[src/rtl/accel_frame_sender.sv]
// accel_frame_sender: assembles 6-byte accelerometer frames into X/Y/Z samples,
// buffers them in a FIFO and streams them out with window marking. Clamp option: ACCEL_SAT_EN.
module accel_frame_sender #(
    parameter int DEPTH     = 8,
    parameter int WINDOW    = 100,
    parameter int SAT_LIMIT = 4095
) (
    input  logic                     clk,
    input  logic                     reset,
    input  logic [7:0]               byte_in,
    input  logic                     byte_valid,
    input  logic                     byte_sync,
    input  logic                     out_ready,
    output logic                     start,
    output logic [15:0]              accel_x,
    output logic [15:0]              accel_y,
    output logic [15:0]              accel_z,
    output logic                     window_last,
    output logic [$clog2(DEPTH):0]   fifo_level,
    output logic [7:0]               overflow_cnt,
    output logic [7:0]               resync_cnt
);
    localparam int AW = $clog2(DEPTH);
    localparam int WW = (WINDOW > 1) ? $clog2(WINDOW) : 1;

    if (DEPTH < 2 || (DEPTH & (DEPTH - 1)) != 0 || WINDOW < 1 ||
        SAT_LIMIT < 1 || SAT_LIMIT > 32767) begin : g_param_check
        $error("accel_frame_sender: illegal parameter value");
    end

    typedef enum logic {WAIT_SYNC, COLLECT} asm_state_t;

    asm_state_t state_q, state_d;
    logic [2:0] idx_q, idx_d;
    logic [2:0] store_idx;
    logic [7:0] hold_q [5];
    logic       store;
    logic       frame_done;
    logic       resync;

    always_comb begin
        state_d    = state_q;
        idx_d      = idx_q;
        store      = 1'b0;
        frame_done = 1'b0;
        resync     = 1'b0;
        if (byte_valid) begin
            unique case (state_q)
                WAIT_SYNC: begin
                    if (byte_sync) begin
                        store   = 1'b1;
                        idx_d   = 3'd1;
                        state_d = COLLECT;
                    end
                end
                COLLECT: begin
                    if (byte_sync) begin
                        resync = 1'b1;
                        store  = 1'b1;
                        idx_d  = 3'd1;
                    end else if (idx_q == 3'd5) begin
                        frame_done = 1'b1;
                        idx_d      = 3'd0;
                        state_d    = WAIT_SYNC;
                    end else begin
                        store = 1'b1;
                        idx_d = idx_q + 3'd1;
                    end
                end
                default: ;
            endcase
        end
    end

    assign store_idx = byte_sync ? 3'd0 : idx_q;

    always_ff @(posedge clk or posedge reset) begin
        if (reset) begin
            state_q <= WAIT_SYNC;
            idx_q   <= '0;
        end else begin
            state_q <= state_d;
            idx_q   <= idx_d;
        end
    end

    always_ff @(posedge clk) begin
        if (store) hold_q[store_idx] <= byte_in;
    end

    // ZH goes straight from the bus into the write word, so no extra cycle
    logic [15:0] raw_x, raw_y, raw_z;
    logic [47:0] wr_data;

    assign raw_x = {hold_q[1], hold_q[0]};
    assign raw_y = {hold_q[3], hold_q[2]};
    assign raw_z = {byte_in, hold_q[4]};

`ifdef ACCEL_SAT_EN
    localparam logic signed [16:0] LIM_P = 17'(SAT_LIMIT);
    localparam logic signed [16:0] LIM_N = -LIM_P;

    function automatic logic [15:0] clamp(input logic [15:0] v);
        logic signed [16:0] s;
        s = {v[15], v};
        if (s > LIM_P) return LIM_P[15:0];
        if (s < LIM_N) return LIM_N[15:0];
        return v;
    endfunction

    assign wr_data = {clamp(raw_z), clamp(raw_y), clamp(raw_x)};
`else
    assign wr_data = {raw_z, raw_y, raw_x};
`endif

    logic [47:0]   mem [DEPTH];
    logic [AW-1:0] wr_ptr, rd_ptr;
    logic [AW:0]   count;
    logic          pop, full, push, drop;

    assign pop        = (count != '0) && out_ready;
    assign full       = (count == (AW + 1)'(DEPTH));
    assign push       = frame_done && (!full || pop);
    assign drop       = frame_done && full && !pop;
    assign fifo_level = count;

    always_ff @(posedge clk) begin
        if (push) mem[wr_ptr] <= wr_data;
    end

    always_ff @(posedge clk or posedge reset) begin
        if (reset) begin
            wr_ptr       <= '0;
            rd_ptr       <= '0;
            count        <= '0;
            overflow_cnt <= '0;
            resync_cnt   <= '0;
        end else begin
            if (push) wr_ptr <= wr_ptr + 1'b1;
            if (pop) rd_ptr <= rd_ptr + 1'b1;
            unique case ({push, pop})
                2'b10:   count <= count + 1'b1;
                2'b01:   count <= count - 1'b1;
                default: ;
            endcase
            if (drop && overflow_cnt != 8'hFF) overflow_cnt <= overflow_cnt + 8'd1;
            if (resync && resync_cnt != 8'hFF) resync_cnt <= resync_cnt + 8'd1;
        end
    end

    logic [WW-1:0] win_cnt;

    always_ff @(posedge clk or posedge reset) begin
        if (reset) begin
            start       <= 1'b0;
            window_last <= 1'b0;
            win_cnt     <= '0;
            accel_x     <= '0;
            accel_y     <= '0;
            accel_z     <= '0;
        end else if (pop) begin
            start                       <= 1'b1;
            {accel_z, accel_y, accel_x} <= mem[rd_ptr];
            if (win_cnt == WW'(WINDOW - 1)) begin
                window_last <= 1'b1;
                win_cnt     <= '0;
            end else begin
                window_last <= 1'b0;
                win_cnt     <= win_cnt + 1'b1;
            end
        end else begin
            start       <= 1'b0;
            window_last <= 1'b0;
        end
    end
endmodule
[config.mk]
export PLATFORM = ihp-sg13g2
export DESIGN_NAME = accel_frame_sender
export DESIGN_NICKNAME = d
export VERILOG_FILES = /design/src/rtl/accel_frame_sender.sv
export SDC_FILE = /design/constraint.sdc
export NUM_CORES = 1
export LEC_CHECK = 0
export BUFFER_PORTS_ARGS = -buffer_cell sg13g2_buf_2
export CORE_MARGIN = 20
export CORE_UTILIZATION = 40
export DETAILED_ROUTE_END_ITERATION = 8
export SETUP_SLACK_MARGIN = 0.1
export SYNTH_ARGS = -nofsm -noshare
export SYNTH_HDL_FRONTEND = slang
export SYNTH_SLANG_ARGS = --single-unit
[constraint.sdc]
create_clock -name clk -period 2.2 [get_ports clk]
set_input_delay 0.22 -clock clk [delete_from_list [all_inputs] [get_ports clk]]
set_output_delay 0.22 -clock clk [all_outputs]
set_load 0.01 [all_outputs]
# --- After elaboration in Yosys (flattened, before gate mapping) ---
# Memory sizes are Yosys's and may differ from the RTL's. A register that Yosys moved wholly into a read port is not among the register bits.
# Cells that the tools add are included.
word_totals:
  output_inout_bits: 70
  latch_bits: 0
  ramBits: 424
  word_cells: 66
  memories: 2
  rom_bits: 0
  regBits: 39
op_classes:
  order_cmp: 0
  n_mux: 25
  addsub: 8
  n_reduce_logical: 12
  bitwise: 1
  multipliers: 0
  n_eq_ne: 8
  div_mod_pow: 0
  shifts: 0
memory_table:
  columns: ["name", "words", "width", "read_ports", "rd_ports_with_merged_regs", "wr", "line_no", "source"]
  rows:
  - ["mem", 8, 48, 1, 1, 1, "116", "logic [47:0] mem [DEPTH];"]
  - ["hold_q", 5, 8, 5, 0, 1, "36", "logic [7:0] hold_q [5];"]
op_table:
  columns: ["operator", "n"]
  rows:
  - ["1-bit two-way mux", 17]
  - ["8-bit by 1-bit adder with 8-bit output, second input constant", 2]
  - ["8-bit != test, second input constant", 2]
  - ["3-bit two-way mux", 4]
  - ["3-bit by 1-bit adder with 3-bit output, second input constant", 3]
  - ["4-bit one-hot mux with 2 select lines", 1]
  - ["7-bit by 1-bit adder with 7-bit output, second input constant", 1]
  - ["7-bit == test, second input constant", 1]
  - ["7-bit two-way mux", 1]
  - ["1-bit logical AND", 6]
  - ["3-bit one-hot mux with 2 select lines", 1]
  - ["4-bit by 1-bit adder with 4-bit output, second input constant", 1]
  - ["4-bit == test, second input constant", 1]
  - ["4-bit nonzero test", 1]
  - ["4-bit by 1-bit subtractor with 4-bit output, second input constant", 1]
  - ["3-bit == test, second input constant", 1]
  - ["2-bit by 1-bit == test with 1-bit output, second input constant", 1]
  - ["2-bit == test, second input constant", 1]
  - ["1-bit logical NOT", 2]
  - ["2-bit != test, second input constant", 1]
  - ["1-bit one-hot mux with 2 select lines", 1]
  - ["2-bit AND reduction", 1]
  - ["2-bit nonzero test", 1]
  - ["1-bit logical OR", 1]
  - ["1-bit NOT", 1]

# --- Logic depth before layout (Yosys ltp) ---
# Gate-level depths: netlist of run 1.
logic_depth:
  word_depth: 8
  mapped_depth: 10
  depth_no_buf: 5

# --- Least setup slack after synthesis of run 1 ---
# OpenSTA, ideal clock, no wires.
synth_timing:
  kind: "input -> register"
  startpoint: "in byte_valid"
  endpoint: "mem mem[3][40]"
  n_path_buf: 5
  required_ns: 2.078
  setup_ns: 0.122
  arrival_time_ns: 1.196
  slack_ns: 0.882
  path_stages: 9
  path_cell_list: "buf_16 nor2b_2 nand4_1 buf_4 nor4_2 buf_8 buf_16 buf_16 mux2_1"
synth_via:
  elab_chain_cells: 4
synth_lines:
  columns: ["item", "line_no", "source"]
  rows:
  - ["from (decl)", "11", "input logic byte_valid,"]
  - ["1-bit two-way mux", "47", "if (byte_valid) begin"]
  - ["1-bit logical AND", "123", "assign push = frame_done && (!full || pop);"]
  - ["1-bit two-way mux", "128", "if (push) mem[wr_ptr] <= wr_data;"]
  - ["1-bit two-way mux (implied by the code)", "128", null]
  - ["to (decl)", "116", null]
# No other way between the ends.

# --- Worst setup path in the final report of run 1 ---
layout_timing:
  startpoint: "reg idx_q[0]"
  endpoint: "mem mem[3][22]"
layout_via:
  elab_chain_cells: 8
layout_lines:
  columns: ["item", "line_no", "source"]
  rows:
  - ["from (decl)", "34", "logic [2:0] idx_q, idx_d;"]
  - ["from (signal assigned)", "83", "idx_q <= idx_d;"]
  - ["3-bit == test", "61", "end else if (idx_q == 3'd5) begin"]
  - ["1-bit two-way mux", "61", null]
  - ["1-bit two-way mux", "57", "if (byte_sync) begin"]
  - ["1-bit two-way mux", "48", "unique case (state_q)"]
  - ["1-bit two-way mux", "47", null]
  - ["1-bit logical AND", "123", null]
  - ["1-bit two-way mux", "128", null]
  - ["1-bit two-way mux (implied by the code)", "128", null]
# No other way between the ends.

==> results of run 1 <==
## stage by stage
stage | util [%] | hold slack [ps] | setup WS, ps | total power (W)
floorplan | - | 260 | 267 | 0.0184
global placement | 43.4 | 272 | 343 | 0.0194
detailed placement | 43.4 | 276 | 294 | 0.0195
CTS | 46.9 | 73.3 | 299 | 0.0276
global route | 46.9 | 88.5 | 201 | 0.0284
finish | 46.9 | 153 | 333 | 0.0275
## power groups by stage
stage                     Combinational [W]  Clock (W)  Sequential, W
after global placement              0.00483          0         0.0146
after CTS                           0.00490    0.00818         0.0146
after detailed placement            0.00487          0         0.0147
after global routing                0.00522    0.00850         0.0146
after floorplan                     0.00401          0         0.0144
final                               0.00487    0.00808         0.0145
## flip-flops by register name (all words and copies together) (netlist names), 3 cells and up
register      cells
idx_q             3
accel_x          16
win_cnt           7
accel_z          16
overflow_cnt      8
fifo_level        4
rd_ptr            3
mem             384
hold_q           40
wr_ptr            3
resync_cnt        8
accel_y          16
## layout by cell type (no fill, tap or decap)
master      n
buf_1     176
nor4_1      6
xnor2_1    12
mux4_1     96
and4_1      7
nor2_1     11
nand3b_1    1
nor3_1      7
nor2b_1    56
buf_2     116
nor4_2      6
or2_1       3
and3_1      4
nor3_2      1
dfrbpq_1  511
nor2b_2     2
a21oi_1    56
inv_1      13
buf_8       5
a221oi_1    4
nand2b_1    9
xor2_1      6
nand4_1     8
nand2_1    64
buf_4       7
mux2_1    427
o21ai_1    57
tiehi     424
and2_1      3
buf_16     81
or4_1       3
a21o_1      3
nand3_1    19
a22oi_1     3
## worst max-delay path by stage
stage / slack (ps) / cells after the start / startpoint / to
floorplan: 270 / 1 / reset / accel_x[0]$_DFFE_PP0P_
global placement: 340 / 8 / byte_valid / mem[3][31]$_DFFE_PP_
detailed placement: 290 / 8 / byte_valid / mem[3][22]$_DFFE_PP_
CTS: 300 / 7 / idx_q[0]$_DFFE_PP0P_ / mem[3][22]$_DFFE_PP_
global route: 200 / 7 / idx_q[0]$_DFFE_PP0P_ / mem[3][22]$_DFFE_PP_
finish: 330 / 7 / idx_q[0]$_DFFE_PP0P_ / mem[3][22]$_DFFE_PP_
## critical path, stage by stage, from the launching register on
cell and delay, ps:
dfrbpq_1 240, nor2b_2 180, nand4_1 190, buf_1 200
nor4_2 170, buf_2 200, buf_1 320, mux2_1 240
## per-layer routing
layer | global-route usage [%] | vias to the layer above | wire, µm
Metal1 | - | 7008 | -
Metal2 | 17.0 | 6127 | 38800
Metal3 | 11.6 | 124 | 32100
Metal4 | 0 | 4 | 625
Metal5 | 0 | - | 5
## kinds of logic after synthesis
kind of cell	count (synthesis)	synth area share (%)
buffers and inverters	205	6.76
AOI/OAI and AO/OA	123	2.70
xor gates and xnor gates	18	0.612
muxes	523	26.7
DFF	511	58.6
and+or+nand+nor	210	4.58
other	1	0.0170
## cell type report
type                       instances  area share (%)
sequential                       511            50.9
multi-input combinational        874            30.0
clock buffer                      81            7.47
tie                              424            6.26
timing repair buffer             304            5.18
inverter                          12           0.133
clock inverter                     1          0.0111
==> flow_metrics.py, run 1 <==
metrics = {
    "run_status": {
        "status": "finished, violations left",
        "violations": "fanout limit",
    },
    "clock_network": {
        "postCtsSetupBuffers": 0,
        "h-tree-depth": 4,
        "clock_sinks": 511,
        "clock_latency_ps": 320,
        "hold_buffers": 0,
        "cts_buffers": 81,
        "cts_tree": "built",
        "clockBufferDepth": 3,
        "post_cts_resized": 0,
        "cts_root_buf": "buf_16",
        "clk_pin_slew_ps": 20,
    },
    "yosys": {
        "synth_top_cells_by_count": "511 x dfrbpq_1, 427 x mux2_1, 105 x buf_1",
        "synthTopCellsByArea": "dfrbpq_1 59%, mux2_1 18%, mux4_1 8.6%",
        "avgSynthCellArea_um2": 26.8,
        "synth_seq_area_share_pct": 58.6,
        "synth_ff_type": "dfrbpq_1",
        "syn_area_mm2": 0.0427,
        "synth_area_leader_cell": "dfrbpq_1",
        "synth_cell_types": 34,
        "synth_seq_cells": 511,
        "synthDominantCellAreaShare_pct": 58.6,
        "synth.most_common_cell": "dfrbpq_1",
        "syn_inst": 1591,
        "synth_warnings": 1,
    },
    "floorplan": {
        "rows": 85,
        "start_util_pct": 40.7,
        "die-area_mm2": 0.135,
        "die_w_um": 367,
        "ioPinCount": 83,
        "dieHeight_um": 367,
        "core_area_mm2": 0.105,
        "n_tap_cell": 0,
    },
    "place": {
        "dp_hpwl_mm": 52.5,
        "dpl-instance-area_mm2": 0.0455,
        "dpl.cell_count": 2125,
        "port_buffers": 82,
        "globalplace.congestion": 0.469,
    },
    "detailed_routing": {
        "drt-pass1-iter-count": 4,
        "final_antenna_net_count": 0,
        "drc": 0,
        "via_count": 13300,
        "vias_per_cell": 6.01,
        "drt-initial-drc-count": 458,
        "totalWireLength_mm": 71.6,
        "wire_per_inst_um": 32.4,
    },
    "power_and_ir_drop": {
        "combPwrFrac_pct": 17.7,
        "p_sw_w": 0.00526,
        "internal-power_w": 0.0222,
        "ir_drop_mv": 14.7,
        "cellPowerDensity_mw_per_mm2": 559,
        "p_leak_nw": 3810,
        "p_clk_share_pct": 29.4,
        "sw_frac_of_total_pct": 19.1,
        "p_seq_share_pct": 52.9,
    },
    "timing": {
        "setup_viol": 0,
        "rsz0062_at_grt": "no",
        "max_slew_margin_pct": 79.1,
        "tightestPinTransition_ps": 524,
        "drv_fanout": 1,
        "fin_crit_ps": 1870,
        "slew_violations": 0,
        "fmax_ghz": 0.536,
        "setup_tns_ps": 0,
        "hold_viol": 0,
        "period_share_pct": 84.8,
        "finClkSkew_ps": 7.15,
    },
    "min_path": {
        "hold_depth": 2,
        "whs_endpoint": "mem[2][47]$_DFFE_PP_",
        "min-delay-start": "byte_in[7]",
        "hp-class": "primary input to register",
    },
    "setup_path": {
        "critPathCaptureType": "register",
        "crit_type": "register to register",
        "worstReg2RegEnd": "mem[3][22]$_DFFE_PP_",
        "r2r_cells": 7,
        "crit_fanout": 8,
        "reg2reg_slack_ps": 330,
        "arrival_ps": 2070,
        "startpoint_type": "register",
        "r2r_start": "idx_q[0]$_DFFE_PP0P_",
        "worst_ep_required_time_ps": 2400,
    },
    "layout": {
        "fin_nets": 2221,
        "layoutNonFillerInstCount": 2207,
        "fillers": 5703,
        "multi_input_area_mm2": 0.0148,
        "design_area_mm2": 0.0492,
        "n_antenna_cell": 0,
        "seq_area_mm2": 0.0250,
        "area_growth_pct": 15.2,
        "drive_gt1_share_pct": 9.88,
    },
    "global_route": {
        "first_global_vias": 14600,
        "overflow": 0,
        "antenna_found_initial": 0,
        "grt_max_degree": 17,
        "grt_pass1_wl_mm": 110,
        "grt_usage_pct": 7.02,
    },
    "flow_run": {
        "cap_violations": 0,
    },
}
(Power assumes the default switching activity.)
==> run 2, diff against run 1 <==
- clock period: 2.2 -> 1.59 ns (I/O delays scaled with it)
==> run 2 against run 1 <==
  * The flow still finishes with violations (fanout limit)
  * Power grew 39%
  * Clock-buffer cell count did not move
  * Sequential cell count unchanged
  * Non-clock buffer count grew 40
  * Clock power grew 39%
  * Die area unchanged
  * Global-route usage increased by 0.11 points
  * Largest cell class unchanged
  * Largest power group unchanged
  * Highest routed layer is now Metal4
==> flow_metrics.py, run 2 (synthesis gave the netlist of run 1 again) <==
metrics = {
    "clock_network": {
        "cts_root_buf": "buf_16",
        "clockBufferDepth": 3,
        "hold_buffers": 0,
        "cts_buffers": 81,
        "h-tree-depth": 4,
        "clock_sinks": 511,
        "clk_pin_slew_ps": 20,
        "cts_tree": "built",
        "clock_latency_ps": 330,
    },
    "timing": {
        "hold_viol": 0,
        "fin_crit_ps": 1430,
        "period_share_pct": 89.6,
        "slew_violations": 0,
        "tightestPinTransition_ps": 418,
        "rsz0062_at_grt": "yes",
        "fmax_ghz": 0.702,
        "drv_fanout": 1,
        "max_slew_margin_pct": 83.3,
        "setup_tns_ps": 0,
        "setup_viol": 0,
        "finClkSkew_ps": 7.49,
    },
    "global_route": {
        "grt_max_degree": 17,
        "overflow": 0,
        "grt_pass1_wl_mm": 110,
        "antenna_found_initial": 1,
        "grt_usage_pct": 7.12,
        "first_global_vias": 14700,
    },
    "power_and_ir_drop": {
        "p_seq_share_pct": 52.4,
        "p_sw_w": 0.00738,
        "p_clk_share_pct": 29.3,
        "ir_drop_mv": 6.11,
        "sw_frac_of_total_pct": 19.3,
        "internal-power_w": 0.0309,
        "combPwrFrac_pct": 18.4,
        "cellPowerDensity_mw_per_mm2": 762,
        "p_leak_nw": 3770,
    },
    "detailed_routing": {
        "final_antenna_net_count": 0,
        "drt-pass1-iter-count": 4,
        "drc": 0,
        "totalWireLength_mm": 72.4,
        "wire_per_inst_um": 32.2,
        "via_count": 13300,
        "vias_per_cell": 5.94,
        "drt-initial-drc-count": 515,
    },
    "layout": {
        "n_antenna_cell": 0,
        "top_register": "mem",
        "largest_register_ffs": 384,
        "multi_input_area_mm2": 0.0148,
        "final_common_cell": "dfrbpq_1",
        "reg_top3": "mem: 384 flops, hold_q: 40 flops",
        "drive_gt1_share_pct": 12.6,
        "final_util_pct": 48.0,
        "design_area_mm2": 0.0503,
        "layout_common_cells": "509 x dfrbpq_1, 427 x mux2_1, 424 x tiehi",
        "seq_area_mm2": 0.0250,
        "area_growth_pct": 17.8,
        "fin_nets": 2261,
        "fillers": 5609,
    },
    "floorplan": {
        "die-area_mm2": 0.135,
        "rows": 85,
        "die_w_um": 367,
        "start_util_pct": 40.7,
        "dieHeight_um": 367,
        "ioPinCount": 83,
        "n_tap_cell": 0,
        "core_area_mm2": 0.105,
    },
    "place": {
        "globalplace.congestion": 0.469,
        "dp_hpwl_mm": 52.8,
        "port_buffers": 82,
        "dpl-instance-area_mm2": 0.0461,
    },
    "setup_path": {
        "crit_type": "register to register",
        "startpoint_type": "register",
        "crit_fanout": 7,
        "r2r_start": "state_q$_DFFE_PP0P_",
        "critPathCaptureType": "register",
        "arrival_ps": 1630,
        "crit_start": "state_q$_DFFE_PP0P_",
        "worst_ep_required_time_ps": 1800,
    },
    "min_path": {
        "min-delay-start": "byte_sync",
        "hp-class": "primary input to register",
    },
    "run_status": {
        "status": "finished, violations left",
        "violations": "fanout limit",
    },
    "flow_run": {
        "cap_violations": 0,
    },
}
## run 2: changes by cell type in the layout (fill, tap and decap cells not counted), sizes merged
| cell | change |
|---|---|
| buf | +40 |
## run 2: worst max-delay path, cell delays in order, from the launching register on
cell and delay, ps:
dfrbpq_2 190, nand3b_1 140, buf_2 120, nor3_2 150, nand4_1 170, buf_1 110
buf_4 140, buf_4 140, mux2_1 140
## run 2: layout make-up
type | instances | area share, %
Clock inverter | 1 | 0.0108
Inverter | 12 | 0.133
Multi-Input combinational cell | 874 | 29.4
Sequential cell | 511 | 49.8
Clock buffer | 81 | 7.30
Timing Repair Buffer | 344 | 7.32
Tie cell | 424 | 6.11
## run 2: path summary, 6_finish.rpt
kind | end | slack (ps) | cells past startpoint
worst max register to register | mem[1][0]$_DFFE_PP_ | 160 | 8
min in group asynchronous | accel_z[14]$_DFFE_PP0P_ | 170 | 2
worst min register to register | accel_x[13]$_DFFE_PP0P_ | 280 | 2
max in group asynchronous | idx_q[1]$_DFFE_PP0P_ | 850 | 4
worst max-delay path | mem[1][0]$_DFFE_PP_ | 160 | 8
worst min-delay path | state_q$_DFFE_PP0P_ | 100 | 3
## run 2: power groups by stage
stage               registers (W)  logic, W  clock network [W]
global placement           0.0202   0.00697                  0
floorplan                  0.0199   0.00555                  0
finish                     0.0201   0.00704             0.0112
global route               0.0202   0.00753             0.0118
CTS                        0.0201   0.00706             0.0113
detailed placement         0.0202   0.00703                  0
## run 2: metrics by stage
stage	power [W]	hold WS [ps]	std cells	setup slack, ps
2_1_floorplan	0.0255	260	2014	296
3_3_place_gp	0.0271	271	2138	73.9
3_5_place_dp	0.0273	275	2138	2.16
4_1_cts	0.0385	43.5	2223	108
5_1_grt	0.0395	36.5	2247	80.0
6_report	0.0383	96.7	2247	165
## run 2: what timing repair did
action	4_1_cts	5_1_grt
pin swaps	2	12
endpoints found under the setup margin	164	310
gates resized for setup	4	42
setup buffers	3	24
hold endpoints to repair	0	0
cloned	0	0
## run 2: routing by layer
metal | up-vias | global-route usage (%) | wire [µm]
Metal3 | 114 | 11.8 | 32600
Metal4 | 0 | 0.0283 | 774
Metal2 | 6151 | 17.1 | 39000
Metal1 | 7084 | - | -
Metal5 | - | 0 | 0
